## src/rtl/ram_ctrl_pkg.sv

```systemverilog
// Shared defaults and FSM state encoding for the RAM controller and its load counter.
package ram_ctrl_pkg;

  localparam int ADDR_W_DEF = 4;
  localparam int DATA_W_DEF = 8;

  typedef logic [1:0] state_t;

  localparam state_t ST_RUN     = 2'd0;
  localparam state_t ST_QUIESCE = 2'd1;
  localparam state_t ST_LOAD    = 2'd2;
  localparam state_t ST_FINISH  = 2'd3;

endpackage

```

## src/rtl/ram_ld_counter.sv

```systemverilog
// Program-load address counter: synchronous clear, increment on enable,
// wrap flag raised while the counter sits on the last RAM address.
module ram_ld_counter #(
  parameter int W = 4
) (
  input  logic         clk,
  input  logic         rst_n,
  input  logic         clr_i,
  input  logic         en_i,
  output logic [W-1:0] cnt_o,
  output logic         wrap_o
);

  logic [W-1:0] cnt_q, cnt_d;

  always_comb begin
    cnt_d = cnt_q;
    if (clr_i)     cnt_d = '0;
    else if (en_i) cnt_d = cnt_q + W'(1);
  end

  always_ff @(posedge clk or negedge rst_n) begin
    if (!rst_n) cnt_q <= '0;
    else        cnt_q <= cnt_d;
  end

  assign cnt_o  = cnt_q;
  assign wrap_o = &cnt_q;

endmodule

```

## src/rtl/ram_ctrl.sv

```systemverilog
// RAM access arbiter between the CPU bus and a byte-stream program loader.
// The CPU is halted while the loader owns the RAM.
//
// state   | meaning
// RUN     | CPU passthrough to RAM, MAR loadable
// QUIESCE | one-cycle drain: CPU halted, no RAM access, counter cleared
// LOAD    | loader bytes written at the load counter
// FINISH  | one-cycle ld_done pulse, MAR cleared, then back to RUN
module ram_ctrl
  import ram_ctrl_pkg::*;
#(
  parameter int ADDR_W = ADDR_W_DEF,
  parameter int DATA_W = DATA_W_DEF
) (
  input  logic              clk,
  input  logic              rst_n,
  input  logic              cpu_mi,
  input  logic              cpu_ri,
  input  logic              cpu_ro,
  input  logic [DATA_W-1:0] bus_in,
  input  logic              ld_start,
  input  logic              ld_last,
  input  logic              ld_valid,
  input  logic [DATA_W-1:0] ld_data,
  output logic              ld_ready,
  output logic [ADDR_W-1:0] mem_address,
  output logic              ram_ri,
  output logic              ram_ro,
  output logic [DATA_W-1:0] ram_wdata,
  output logic              cpu_halt,
  output logic              ld_done
);

  state_t            state_q, state_d;
  logic [ADDR_W-1:0] mar_q, mar_d;
  logic [ADDR_W-1:0] ld_cnt;
  logic              ld_wrap;
  logic              cnt_clr, cnt_en;

  ram_ld_counter #(.W(ADDR_W)) u_ld_counter (
    .clk    (clk),
    .rst_n  (rst_n),
    .clr_i  (cnt_clr),
    .en_i   (cnt_en),
    .cnt_o  (ld_cnt),
    .wrap_o (ld_wrap)
  );

  always_comb begin
    state_d = state_q;
    mar_d   = mar_q;
    cnt_clr = 1'b0;
    cnt_en  = 1'b0;
    case (state_q)
      ST_RUN: begin
        if (cpu_mi)   mar_d   = bus_in[ADDR_W-1:0];
        if (ld_start) state_d = ST_QUIESCE;
      end
      ST_QUIESCE: begin
        cnt_clr = 1'b1;
        state_d = ST_LOAD;
      end
      ST_LOAD: begin
        if (ld_valid) begin
          cnt_en = 1'b1;
          // Final byte is either flagged by the loader or lands on the last address.
          if (ld_last || ld_wrap) state_d = ST_FINISH;
        end
      end
      ST_FINISH: begin
        mar_d   = '0;
        state_d = ST_RUN;
      end
      default: state_d = ST_RUN;
    endcase
  end

  always_ff @(posedge clk or negedge rst_n) begin
    if (!rst_n) begin
      state_q <= ST_RUN;
      mar_q   <= '0;
    end else begin
      state_q <= state_d;
      mar_q   <= mar_d;
    end
  end

  always_comb begin
    mem_address = mar_q;
    ram_ri      = 1'b0;
    ram_ro      = 1'b0;
    ram_wdata   = bus_in;
    ld_ready    = 1'b0;
    cpu_halt    = 1'b1;
    ld_done     = 1'b0;
    case (state_q)
      ST_RUN: begin
        // Gate with reset so a CPU strobe cannot reach the RAM while reset is held.
        ram_ri   = cpu_ri & rst_n;
        ram_ro   = cpu_ro & rst_n;
        cpu_halt = 1'b0;
      end
      ST_LOAD: begin
        mem_address = ld_cnt;
        ram_wdata   = ld_data;
        ram_ri      = ld_valid;
        ld_ready    = 1'b1;
      end
      ST_FINISH: ld_done = 1'b1;
      default: ;
    endcase
  end

endmodule
```

## config.mk

```make
export PLATFORM = ihp-sg13g2
export DESIGN_NAME = ram_ctrl
export DESIGN_NICKNAME = d
export VERILOG_FILES = /design/src/rtl/ram_ctrl_pkg.sv /design/src/rtl/ram_ld_counter.sv /design/src/rtl/ram_ctrl.sv
export SDC_FILE = /design/constraint.sdc
export NUM_CORES = 1
export LEC_CHECK = 0
export BUFFER_PORTS_ARGS = -buffer_cell sg13g2_buf_2
export CORE_AREA = 20 20 83 86
export CTS_CLUSTER_DIAMETER = 150
export DETAILED_ROUTE_END_ITERATION = 12
export DIE_AREA = 0 0 103 106
export PLACE_DENSITY_LB_ADDON = 0.1
export SETUP_SLACK_MARGIN = 0.4
export SYNTH_ARGS = -nofsm -noshare
export SYNTH_HDL_FRONTEND = slang
export SYNTH_SLANG_ARGS = --single-unit
export TNS_END_PERCENT = 50
```

## constraint.sdc

```tcl
create_clock -name clk -period 2.21 [get_ports clk]
set_clock_uncertainty 0.05 [all_clocks]
set_input_delay 0.442 -clock clk [delete_from_list [all_inputs] [get_ports clk]]
set_output_delay 0.442 -clock clk [all_outputs]
set_load 0.1 [all_outputs]
```

After elaboration in Yosys (flattened, before gate mapping)
Index checks and enable logic that the tools add are counted.
Widths: inputs -> output; s select.

word-level totals
  bits in registers = 10
  bits in latches = 0
  RAM bits = 0
  ROM bits = 0
  bits of input ports = 24
  output and inout port bits = 17
  memories = 0

cells by class
  add/subtract/negate cells = 1
  multiply operators = 0
  divide/modulo/power cells = 0
  order comparisons = 0
  equality and inequality tests = 7
  shifts and indexed selects = 0
  muxes and demuxes = 18
  bitwise gates (word level) = 2
  reduce and logical (&&, ||, !) cells = 7

operators with widths
  cell                 count
  $mux 4               4
  $mux 8               1
  $ne 2x2->1 const B   4
  $pmux 2 s4           1
  $pmux 4 s2           1
  $mux 1               7
  $mux 2               3
  $add 4x1->4 const B  1
  $eq 2x2->1 const B   2
  $reduce_and 4->1     1
  $reduce_bool 2->1    2
  $reduce_and 3->1     1
  $and 1x1->1          2
  $eq 2x1->1 const B   1
  $logic_not 2->1      1
  $pmux 1 s2           1
  $reduce_and 2->1     1
  $logic_or 1x1->1     1

Longest topological paths before layout
Gate-level depths: netlist (run 1).

  depth after elaboration = 5
  gate-level depth with buffers = 4

Modules after synthesis
Synthesis (run 1) repeated with hierarchy kept, for this count alone.

unflattened totals
  cell total of the unflattened synthesis = 69
  area total of the unflattened synthesis = 1166.5 um2

modules (own cells, without submodules)
  module          times used  cells an instance  area each (um2)
  ram_ctrl        1           53                 841.7
  ram_ld_counter  1           16                 324.8

Least setup slack after synthesis (run 1)
Ideal clock, no wire load.

  kind = register to output
  from = register state_q[0]
  to = output port ram_ro
  arrival = 1363 ps
  slack = 355 ps
  stages on the path, launching flop included = 4
  buffers on the path = 1
  path through = dfrbpq_1 -> buf_2 -> or2_1 -> nor2_1

on the way
  longest elaborated chain between the ends = 2

RTL lines
  item                    RTL line        RTL
  from (decl)             ram_ctrl.sv:34  state_t state_q, state_d;
  from (signal assigned)  ram_ctrl.sv:83  state_q <= state_d;
  $logic_not 2->1         ram_ctrl.sv:96  case (state_q)
  $mux 1                  ram_ctrl.sv:96
  to (decl)               ram_ctrl.sv:28  output logic ram_ro,

No other way between the ends.

Final worst setup path (run 1)
  from = register state_q[0]
  to = output port ram_wdata[7]

on the way
  longest elaborated chain between the ends = 2

RTL lines
  item        RTL line        RTL
  $eq 2x2->1  ram_ctrl.sv:96
  $mux 8      ram_ctrl.sv:96
  to (decl)   ram_ctrl.sv:29  output logic [DATA_W-1:0] ram_wdata,

No other way between the ends.

==> impl.org, run 1 <==
** Timing
- Actual slew at the worst max-slew pin :: 0.219 ns
- The total count of max-transition violations in the final report came to 0.
- The number of endpoints with negative hold slack in the final report is 0.
- RSZ-0062 raised after global routing :: false
- Relative max-transition margin :: 91.3%
- Final Worst Setup Slack :: 0.520 ns
- Post-Route Setup TNS :: 0 ns
- Setup-failing EPs final :: 0
- Final worst-path cycle share :: 76.5%
- The max-fanout violation count was 0.
- Final hold slack :: roughly 0.27 ns
- Final period demand of the worst path :: 1.69 ns
- Max Clock Freq :: 592 MHz

** Drt
- The detailed router finished its first iteration with 19 violations.
- Detailed-route vias per instance :: 5.46
- After detailed routing, the number of remaining DRC violations is 0.
- Detailed routing placed a total of 13 um of wire on Metal4.
- Drt pass-1 iters :: 4
- Number of routed nets with antenna violations :: 0
- Total via count after detailed routing :: 704
- Final wirelength :: 3.27 mm
- In the final routing, the length of wire on Metal2 measures 1.63 mm.
- Wire segments on Metal3 add up to 1.63 mm in the final route.
- Routed wirelength normalized by instance count :: 25.4 um

** Min path
- Start point of the worst hold path :: state_q[0]
- The path with the worst hold slack has its endpoint at state_q[0].
- Along the worst hold path, the cell count comes to 1.
- The worst hold path belongs to the class reg -> reg.

** Clock tree
- Total number of clock tree sinks :: 10
- CTS placed an instance of sg13g2_buf_2 at the clock tree root.
- TritonCTS clock tree :: built
- Clock latency reported for the late side of the worst-skew pair :: 0.16 ns
- In this run, CTS created clock tree buffers numbering 3.
- Cells resized by post-CTS repair :: 0
- In this run the number of H-tree levels came out at 1.
- Hold repair after CTS inserted 0 buffers.
- After clock tree synthesis, the setup repair step added 0 buffers.
- Maximum number of buffers from clock root to sink :: 2
- After clock tree synthesis, the clock-pin slew on the worst setup and hold paths is 0.06 ns.

** Setup path
- Critical R2R Capture :: u_ld_counter.cnt_o[3]
- Crit-path max cell delay :: 0.24 ns
- Type of destination of the critical path :: output port
- STA puts the critical path data required time at 1.72 ns.
- Worst R2R Setup Slack :: 1.22 ns
- Count of cell instances traversed by the critical path :: 4
- WS Path Type :: reg -> out
- In this design, the largest share of critical-path delay is due to buffers and inverters.
- The number of buffers and inverters on the critical path is 2.
- R2r startpoint :: state_q[1]
- Kind of start point of the critical path :: register
- For this design, the slowest cell found on the critical path is sg13g2_dfrbpq_1.
- At the worst endpoint, the arrival time is 1.20 ns.
- The number of cells on the worst reg-to-reg path is 4.
- Biggest fanout along the worst timing path :: 8
- The critical path goes through nand2b_2, buf_1, mux2_1, buf_2.

** Synth
- For this run, the number of Yosys warnings is 1.
- Fraction of synthesized cell area taken by the top area cell type :: 37.2%
- Count of different cell masters after synthesis :: 19
- Synth Flop Type :: sg13g2_dfrbpq_1
- Most common cell in the synthesized netlist :: sg13g2_mux2_1
- The synthesized design contains 10 register bits.
- By count the netlist is led by sg13g2_mux2_1 (11), sg13g2_dfrbpq_1 (10), sg13g2_nand2_1 (10).
- Counting every instance in the synthesized netlist gives 84.
- Area of the mapped netlist :: 0.00132 mm^2
- sg13g2_dfrbpq_1 takes more of the synthesized area than any other cell.
- Portion of the post-synthesis area used by sequential elements :: 37.2%
- Counting every net in the synthesized netlist gives around 110.
- Mean instance size in the synthesized netlist :: 15.7 um^2
- Top area cells in the synthesized netlist :: sg13g2_dfrbpq_1 (37%), sg13g2_mux2_1 (15%), sg13g2_nand3b_1 (6.8%)

** Place
- Dpl hpwl :: 2.76 mm
- OpenSTA, run right after detailed placement, puts the worst setup slack at 0.594 ns.
- The congestion estimate from routability-driven global placement came to 0.539.
- During placement, the flow inserted port buffers numbering 40.

** Floorplanning
- Area of the die :: 0.0109 mm^2
- Effective utilization at floorplan :: 34.9%
- The floorplan step defined a core boundary enclosing 0.00377 mm^2.
- Tap insertion was completed with 0 tapcells.
- Die width :: 103 um
- From bottom edge to top edge, the die measures 106 um.
- I/O pin total :: 41
- The initialized floorplan defines 16 standard-cell rows.

** Final layout
- Cells with a size suffix above 1 make up 35.7% of the layout.
- The repair_antennas step left the layout with diodes totalling 0.
- The area growth from synthesis to layout is 28.3%.
- The net count of the finished layout is around 160.

** GRT
- Vias in the first global route :: 729
- Antenna violations before repair :: 0
- Metal2 is the most crowded layer.
- Metal3 Usage GRT :: 6.95%
- Global routing used between 10 and 15% of the available Metal2 tracks.
- Largest net degree at the start of global routing :: 9
- Grt total ovfl :: 0
- Metal4 capacity usage during global routing :: 0%
- The first global-routing pass estimated 5.05 mm of wire.
- Total global routing track utilization :: around 4.4%

** Pwr
- P_leak :: 135 nW
- VDD sags by at most 9090 uV.
- Power per Cell Area :: 759 mW/mm^2

** Flow run
- Across the run, the number of max-cap violations was 0.

** Status
- Status :: finished clean
[metal layers]
metal | vias up | share of wire, %
Metal5 | - | 0
Metal4 | 0 | 0.40
Metal3 | 6 | 50
Metal2 | 306 | 50
Metal1 | 392 | -
[placed cells by master (no fill, tap or decap)]
cell / netlist / layout
sg13g2_nor2b_1: 2 / 2
sg13g2_mux2_1: 11 / 11
sg13g2_inv_2: 1 / 1
sg13g2_nor2_2: 0 / 1
sg13g2_nand2b_2: 1 / 1
sg13g2_nand3b_1: 7 / 7
sg13g2_buf_2: 2 / 43
sg13g2_nand2_1: 10 / 10
sg13g2_and2_1: 4 / 4
sg13g2_a21o_1: 5 / 5
sg13g2_nor2_1: 3 / 2
sg13g2_buf_1: 0 / 6
sg13g2_a21oi_1: 9 / 9
sg13g2_xor2_1: 1 / 1
sg13g2_o21ai_1: 4 / 4
sg13g2_nand4_1: 4 / 4
sg13g2_inv_1: 3 / 3
sg13g2_nand3_1: 4 / 4
sg13g2_dfrbpq_1: 10 / 10
sg13g2_or2_1: 1 / 1
[logic make-up after synthesis]
logic type | share of synthesized area, %
AOI/OAI and AO/OA | 13.8
DFF | 37.2
buffers and inverters | 6.76
xor gates and xnor gates | 1.10
and+or+nand+nor | 25.9
muxes | 15.2
[state kept, by name (all words and copies together) (netlist names)]
signal / flops
u_ld_counter.cnt_o: 4
mar_q: 4
state_q: 2
[worst max path at each step]
stage / start / end / slack, ns
after floorplan: state_q[0] / mem_address[2] / 0.52
after global placement: rst_n / ram_ro / 0.61
after detailed placement: rst_n / ram_ro / 0.59
after CTS: state_q[0] / ram_wdata[7] / 0.49
after global routing: state_q[0] / ram_wdata[7] / 0.40
final: state_q[0] / ram_wdata[7] / 0.52
[layout make-up]
class | count | area [um^2]
multi-input cells | 66 | 740
repair buffers | 46 | 406
inverters | 4 | 23.6
fillers | 257 | 2090
clock buffers | 3 | 27.2
flip-flops and latches | 10 | 490
[report_power, final]
group / total, W / switching [W] / internal, W
sequential: 0.000385 / 0.0000481 / 0.000337
clock: 0.0000636 / 0.0000365 / 0.0000270
combinational: 0.000831 / 0.000599 / 0.000232
[metrics by stage]
| stage | std cells | util [%] | total power [W] | instance area, um^2 |
|---|---|---|---|---|
| 2_1_floorplan | 84 | - | 0.00110 | 1320 |
| 3_3_place_gp | 126 | 44.0 | 0.00123 | 1660 |
| 3_5_place_dp | 126 | 44.0 | 0.00123 | 1660 |
| 4_1_cts | 129 | 44.7 | 0.00130 | 1690 |
| 5_1_grt | 129 | 44.7 | 0.00135 | 1690 |
| 6_report | 129 | 44.7 | 0.00128 | 1690 |
(Power assumes the default switching activity.)
==> run 2: changes to the inputs <==
==> constraint.sdc (replaced) <==
create_clock -name clk -period 1.5 [get_ports clk]
set_clock_uncertainty 0.05 [all_clocks]
set_input_delay 0.3 -clock clk [delete_from_list [all_inputs] [get_ports clk]]
set_output_delay 0.3 -clock clk [all_outputs]
set_load 0.1 [all_outputs]
==> run 2 against run 1 <==
Against the previous run:
- cell count increased by 5.4%
- sequential share of layout area is 6.3 points lower
- utilization up 13 points
- clock power increased by 67%
- largest cell class is now buffers
- highest routed layer unchanged
==> impl.org, run 2 (same netlist as run 1, synthesis figures left out) <==
** Status
- The flow ran to the end, and the final reports show no timing, DRC or antenna violations.

** GRT
- The number of antenna violations at the first check in global routing came to 0 (unchanged).
- The remaining global-route overflow came to 0 (unchanged).
- The total routing usage reported by global routing is 4.76% (+0.39 points).
- The wire length of the first global-routing pass came to 5.54 mm (+9.7%).
- Vias in the first global route :: 808 (+11%)
- The maximum number of pins on one net before global-route repair is 9 (unchanged).

** Setup path
- R2r startpoint :: state_q[0]
- Type of destination of the critical path :: output port
- Kind of start point of the critical path :: register
- Cell with the largest stage delay on the worst path :: sg13g2_dfrbpq_2
- Critical R2R Capture :: mar_q[2]
- List of cells traversed by the critical path :: buf_1, or2_1, nor2_2, buf_4
- The required time reported for the critical path endpoint came to 1.15 ns (-0.57 ns).
- By startpoint and endpoint, the worst setup path is classified as reg -> out.
- Top Family by Delay on Critical Path :: buffers and inverters
- Cell count of the worst reg-to-reg path :: 5 (+1)
- The peak fanout along the critical path came to 8 (unchanged).
- Buf+Inv Stages, Crit Path :: 2 (unchanged)
- The critical path data arrival time came to 0.89 ns (-0.31 ns).
- Crit-path max cell delay :: 0.19 ns (-0.05 ns)
- The setup slack of the most critical reg-to-reg path came to 0.52 ns (-0.70 ns).

** Drt
- The violation count after the first detailed-route iteration was 66 (+47).
- Routed wirelength normalized by instance count :: 26.1 um (+2.8%)
- The via count is 774 (+9.9%).
- The total DRC errors in the routed layout came to 0 (unchanged).
- Number of routed nets with antenna violations :: 0 (unchanged)
- Detailed-route vias per instance :: 5.69 (+4.3%)
- Final wirelength :: 3.55 mm (+8.4%)
- The detailed-router iteration count before antenna repair is 4 (unchanged).

** Final layout
- Commonest cells after routing, fill and taps aside :: sg13g2_buf_2 (27), sg13g2_nand2_1 (9), sg13g2_buf_1 (9)
- Leaving out fill and tap cells, the most frequent cell in the layout is sg13g2_buf_2.
- Fillers :: 211 (-18%)
- The number of nets at the end of the flow was 161 (+3.9%).
- Multi-input combinational cell area :: 758 um^2 (+2.5%)
- Layout overhead on the synthesized area :: 65.0%
- Diodes inserted :: 0 (unchanged)
- Layout cell share with drive strength beyond 1 :: 44.1% (+8.5 points)
- Seq. cell area :: 494 um^2 (+0.74%)

** Timing
- The total count of max-transition violations in the final report is 0 (unchanged).
- Of the available clock period, the critical path in the final layout requires 82.5%.
- The worst hold margin is 0.283 ns (+0.0135 ns).
- RSZ-0062 raised after global routing :: true
- Pins over their fanout limit :: 0 (unchanged)
- The clock period could shrink to between 1 and 1.5 ns.
- Max Clock Freq :: between 800 and 900 MHz
- Setup-failing EPs final :: 0 (unchanged)
- The tightest slew margin relative to the limit is 91.6% (+0.35 points).
- Fin. Hold Viols :: 0 (unchanged)
- The transition time of the tightest slew-check pin was 0.210 ns (-0.00872 ns).

** Clock tree
- Clock latency reported for the late side of the worst-skew pair :: 0.16 ns (about the same)
- The number of clock buffers inserted by TritonCTS was 3 (unchanged).
- The clock tree buffer depth came to 2 (unchanged).
- Number of levels in the clock H-tree :: 1 (unchanged)
- TritonCTS clock tree :: built
- Number of buffers inserted by hold repair at cts :: 0 (unchanged)
- The clock transition at the registers of the reported paths was 0.06 ns (about the same).
- Total number of clock tree sinks :: 10 (unchanged)
- Clock root buffer :: sg13g2_buf_2

** Pwr
- The power density over the cells is 1130 mW/mm^2 (+49%).
- P_leak :: 122 nW (-9.3%)
- Total power :: 0.00246 W (+92%)
- Worst VDD drop :: 15400 uV (+70%)

** Place
- The weighted congestion at the end of routability-driven global placement came to 0.563 (+4.4%).
- The half-perimeter wire length after detailed placement is 2.90 mm (+4.9%).
- Number of input and output port buffers inserted :: 40 (unchanged)

** Min path
- Worst Hold Class :: in -> reg
- In this run the most critical hold path is launched from ld_start.
- Hold Crit Endpoint :: state_q[0]
- The worst hold path cell count is 3 (+2).

** Floorplanning
- Die width :: 103 um (unchanged)
- Standard-cell row count :: 16 (unchanged)
- Effective utilization at floorplan :: 34.9% (unchanged)
- Tap cell instance count :: 0 (unchanged)
- Die Ht :: 106 um (unchanged)
- I/O pin total :: 41 (unchanged)
- Area of the core region :: 0.00377 mm^2 (unchanged)
- Area of the die :: 0.0109 mm^2 (unchanged)

** Flow run
- Count of max-cap constraint violations :: 0 (unchanged)
run 2: how the worst max path moves through the flow:
stage,startpoint,to,slack (ns),depth (start not counted)
3_3_place_gp,state_q[1],ram_ri,0.31,4
4_1_cts,state_q[0],mem_address[2],0.25,4
5_1_grt,state_q[0],mem_address[2],0.21,4
3_5_place_dp,rst_n,ram_ri,0.29,4
6_report,state_q[0],ram_ro,0.26,4
2_1_floorplan,state_q[0],mem_address[2],-0.05,3
run 2: worst reg2reg max path: cells and delay by family (launching register included):
| kind | cells | stage delay, ns |
|---|---|---|
| buffers and inverters | 2 | 0.35 |
| DFF | 1 | 0.19 |
| AOI/OAI and AO/OA | 2 | 0.18 |
| and+or+nand+nor | 1 | 0.11 |
run 2: timing repair:
item / in CTS / in global routing
resized for setup: 14 / 7
pin swaps: 3 / 1
setup endpoints to repair: 17 / 17
setup buffers: 5 / 0
run 2: final cells by class:
type	instances	area share, %
timing repair buffer	52	39.5
multi-input combinational	66	34.9
sequential	10	22.7
clock buffer	4	1.59
inverter	4	1.17
run 2: metal layers:
metal   part of all wire [%]  wire length (um)  up-vias  global-route usage [%]
Metal5                     0                 0        -                       0
Metal4                  0.59                21        0                       0
Metal3                    48              1700       11                    7.57
Metal2                    51              1820      354                    12.1
Metal1                     -                 -      409                       -
run 2: through the flow:
stage          TNS, ns  setup WS (ns)  utilization (%)  cells  cell area, um^2
3_5_place_dp         0          0.290             52.5    127             1980
3_3_place_gp         0          0.309             52.5    127             1980
6_report             0          0.263             57.5    136             2170
5_1_grt              0          0.209             57.5    136             2170
4_1_cts              0          0.250             56.2    136             2120
2_1_floorplan  -0.0460        -0.0460                -     84             1330
run 2: where the power goes:
part	internal (W)	switching, W
clock network	0.0000473	0.0000587
logic	0.000799	0.000989
registers	0.000500	0.0000622
==> run 3: changes to the inputs <==
--- a/config.mk
+++ b/config.mk
@@ -5,6 +5,7 @@
 export SDC_FILE = /design/constraint.sdc
 export NUM_CORES = 1
 export LEC_CHECK = 0
+export ABC_AREA = 1
 export BUFFER_PORTS_ARGS = -buffer_cell sg13g2_buf_2
 export CORE_AREA = 20 20 83 86
 export CTS_CLUSTER_DIAMETER = 150
==> constraint.sdc (replaced) <==
create_clock -name clk -period 1 [get_ports clk]
set_clock_uncertainty 0.05 [all_clocks]
set_input_delay 0.2 -clock clk [delete_from_list [all_inputs] [get_ports clk]]
set_output_delay 0.2 -clock clk [all_outputs]
set_load 0.1 [all_outputs]
==> run 3 against run 2 <==
Against the previous run:
- register-to-register slack worse by 0.44 ns
- clock-buffer cell count stayed put
- the flow now finishes with violations (setup timing)
- clock power is 43% higher
- flip-flop and latch count stayed put
- setup slack worse by 0.42 ns
==> impl.org, run 3 <==
** Synth
- Count of different cell masters after synthesis :: 16 (-3)
- Synth Flop Type :: sg13g2_dfrbpq_1
- Top cell types by occurrence after synthesis :: sg13g2_nand2_1 (15), sg13g2_inv_1 (14), sg13g2_dfrbpq_1 (10), sg13g2_nor2_1 (10), sg13g2_o21ai_1 (9)
- The number of instances in the synthesized netlist came to 83 (-1.2%).
- Most common cell in the synthesized netlist :: sg13g2_nand2_1
- The average cell area after synthesis came to 14.1 um^2 (-10%).
- Area of the mapped netlist :: 0.00117 mm^2 (-11%)
- Of all cell types, the one taking the most synthesized area is sg13g2_dfrbpq_1.
- Fraction of synthesized cell area taken by the top area cell type :: 41.9% (+4.6 points)
- Portion of the post-synthesis area used by sequential elements :: 41.9% (+4.6 points)
- Seq cells post-synth :: 10 (unchanged)
- Top area cells in the synthesized netlist :: sg13g2_dfrbpq_1 (42%), sg13g2_mux2_1 (11%), sg13g2_nand2_1 (9.3%)
- The net count after synthesis is 107 (-0.93%).
- Number of warnings printed during yosys synthesis :: 1 (unchanged)

** Drt
- Drt pass-1 iters :: 2 (-2)
- Detailed-route vias per instance :: 4.87 (-14%)
- The wire length reported by the detailed router came to 3.24 mm (-8.7%).
- Total via count after detailed routing :: 691 (-11%)
- The total DRC errors in the routed layout is 0 (unchanged).
- DRC marker count from the first detailed-route iteration :: 33 (-50%)
- The number of nets with antenna violations after routing is 0 (unchanged).
- Metal4 routed wirelength :: 13 um (-38%)
- The post-route Metal2 wirelength is 2.00 mm (+9.4%).
- Length of routed Metal3 wiring :: 1.23 mm (-28%)
- Routed wirelength normalized by instance count :: 22.8 um (-13%)

** Setup path
- Worst R2R Setup Slack :: 0.08 ns (-0.44 ns)
- STA classifies the critical path endpoint as an output port.
- The worst setup path is launched from a register.
- Cell with the largest stage delay on the worst path :: sg13g2_dfrbpq_2
- List of cells traversed by the critical path :: buf_8, nor2_2, inv_4, o21ai_1, buf_16
- By startpoint and endpoint, the worst setup path is classified as reg -> out.
- The required time reported for the critical path endpoint was 0.75 ns (-0.40 ns).
- The critical path data arrival time is 0.91 ns (+0.02 ns).
- Biggest fanout along the worst timing path :: 2 (-6)
- The stage delay of the slowest cell on the critical path was 0.21 ns (+0.02 ns).

** Final layout
- From synthesis to final layout, the design area changed by 105%.
- The number of cells in the finished layout apart from fillers was 142 (+4.4%).
- The area occupied by multi-input gates came to 597 um^2 (-21%).
- The number of antenna cells inserted is 0 (unchanged).
- In the layout the commonest cells are sg13g2_buf_2 (33), sg13g2_buf_16 (15), sg13g2_nand2_1 (12), sg13g2_inv_1 (11), sg13g2_o21ai_1 (9).
- Net count reported at finish :: 167 (+3.7%)
- The storage element area was 495 um^2 (+0.37%).
- Commonest non-fill, non-tap cell in the layout :: sg13g2_buf_2
- The core occupancy in the finished layout was 63.7% (+6.2 points).
- Fillers :: 189 (-10%)
- The layout cell share with drive strength beyond 1 is 59.9% (+16 points).

** GRT
- Grt total ovfl :: 0 (unchanged)
- Global-route wire length before repair :: 5.27 mm (-4.9%)
- After global routing, the most crowded layer is Metal2.
- Antenna violations before repair :: 0 (unchanged)
- Vias in the first global route :: 786 (-2.7%)
- The Metal4 routing resource usage after global routing came to 0% (unchanged).
- Total global routing track utilization :: 4.50% (-0.26 points)
- Largest net degree at the start of global routing :: 9 (unchanged)
- The Metal2 usage is 12.6% (+0.51 points).
- Metal3 Usage GRT :: 6.32% (-1.3 points)

** Timing
- The max-fanout violation count is 0 (unchanged).
- Timing would allow up to 865 MHz.
- The worst path uses 116% of the clock period.
- The transition time of the tightest slew-check pin was 0.218 ns (+0.00776 ns).
- Max Transition Viols Final :: 0 (unchanged)
- Final period demand of the worst path :: approximately 1.2 ns
- The number of endpoints failing setup at the final stage came to 17 (+17).
- The tightest slew margin relative to the limit is 91.3% (-0.31 points).
- Post-Route Setup TNS :: -1.80 ns (-1.80 ns)
- Final Worst Setup Slack :: -0.157 ns (-0.419 ns)
- RSZ-0062 raised after global routing :: true
- Fin. Hold Viols :: 0 (unchanged)

** Clock tree
- Maximum number of buffers from clock root to sink :: 2 (unchanged)
- Number of levels in the clock H-tree :: 1 (unchanged)
- TritonCTS built the clock tree.
- Total number of clock tree sinks :: 10 (unchanged)
- The number of clock buffers inserted by TritonCTS came to 3 (unchanged).
- The latest clock arrival within the worst-skew pair was 0.17 ns (about the same).
- The clock transition at the registers of the reported paths came to 0.05 ns (about the same).
- In this run the clock root is driven by a sg13g2_buf_2.

** Status
- The flow ran to the end, but the final reports show violations.
- The checks that failed: setup timing.

** Pwr
- Total power :: 0.00438 W (+78%)
- The largest vdd supply drop is 14100 uV (-8.7%).
- The power density over the cells is 1820 mW/mm^2 (+61%).
- P_leak :: 118 nW (-3.2%)

** Floorplanning
- I/O pin total :: 41 (unchanged)
- Area of the die :: 0.0109 mm^2 (unchanged)
- Die Ht :: 106 um (unchanged)
- The number of well taps came to 0 (unchanged).
- Area of the core region :: 0.00377 mm^2 (unchanged)
- The number of rows created at floorplan is 16 (unchanged).
- The initial standard-cell utilization of the core was 31.0% (-3.8 points).
- Die width :: 103 um (unchanged)

** Place
- Placed instance count :: 134 (+5.5%)
- The number of buffers inserted by port buffering came to 40 (unchanged).
- Dpl hpwl :: 2.79 mm (-3.6%)
- Global placer's final weighted congestion :: 0.533 (-5.5%)

** Min path
- The path class of the tightest hold or removal check is in -> reg.

** Flow run
- Count of max-cap constraint violations :: 0 (unchanged)
run 3: cell types whose count changed in the layout (fill, tap and decap cells not counted), sizes merged, moves of 5 or more:
cell    previous run  this run
inv                4        15
o21ai              4         9
nand3b             7         0
a21o               5         0
nand2             10        16
buf               56        62
nor2               3        11
run 3: critical path: cells and delay by family, from the launching register on:
family	cells	cell delay, ns
buf+inv	3	0.27
simple gates	1	0.09
compound gates	1	0.19
flops	1	0.21
run 3: per-stage QoR:
| step | setup WS, ns | instance area, um^2 | hold slack, ns |
|---|---|---|---|
| after floorplan | -0.477 | 1260 | 0.218 |
| after global placement | -0.000629 | 2210 | 0.236 |
| after detailed placement | -0.0345 | 2210 | 0.235 |
| after CTS | -0.174 | 2370 | 0.158 |
| after global routing | -0.229 | 2400 | 0.177 |
| final | -0.157 | 2400 | 0.169 |
run 3: worst paths after layout:
path                       startpoint    endpoint  cells after the start
setup / recovery           state_q[0]      ram_ri                      5
hold reg to reg              mar_q[3]    mar_q[3]                      2
max in group asynchronous       rst_n    mar_q[2]                      2
setup reg to reg           state_q[0]    mar_q[2]                      6
min in group asynchronous       rst_n  state_q[0]                      2
hold / removal               ld_start  state_q[0]                      3
run 3: kinds of logic after synthesis:
group,synth area share [%]
buffers and inverters,12.7
AOI/OAI and AO/OA,11.6
DFF,41.9
and+or+nand+nor,22.9
muxes,10.9
run 3: where the power goes:
part           internal [W]  switching (W)  total [W]
clock             0.0000707      0.0000816   0.000152
combinational       0.00164        0.00173    0.00337
sequential         0.000770      0.0000861   0.000856
total               0.00248        0.00190    0.00438
run 3: metal layers:
layer   share of wire [%]  up-vias
Metal3                 38        4
Metal2                 62      299
Metal5                  0        -
Metal1                  -      388
Metal4               0.40        0
run 3: final cells by class:
type                    instances  share of cell area [%]
flip-flops and latches         10                    20.6
inverters                      15                    5.14
clock buffers                   4                    1.44
multi-input cells              55                    24.8
repair buffers                 58                    48.0
run 3: repair_timing:
item | in CTS | in global routing
hold buffers | 0 | 0
resized for setup | 21 | 5
endpoints found under the hold margin | 0 | 0
pin swaps | 8 | 1
setup endpoints to repair | 27 | 27
setup buffers | 3 | 1
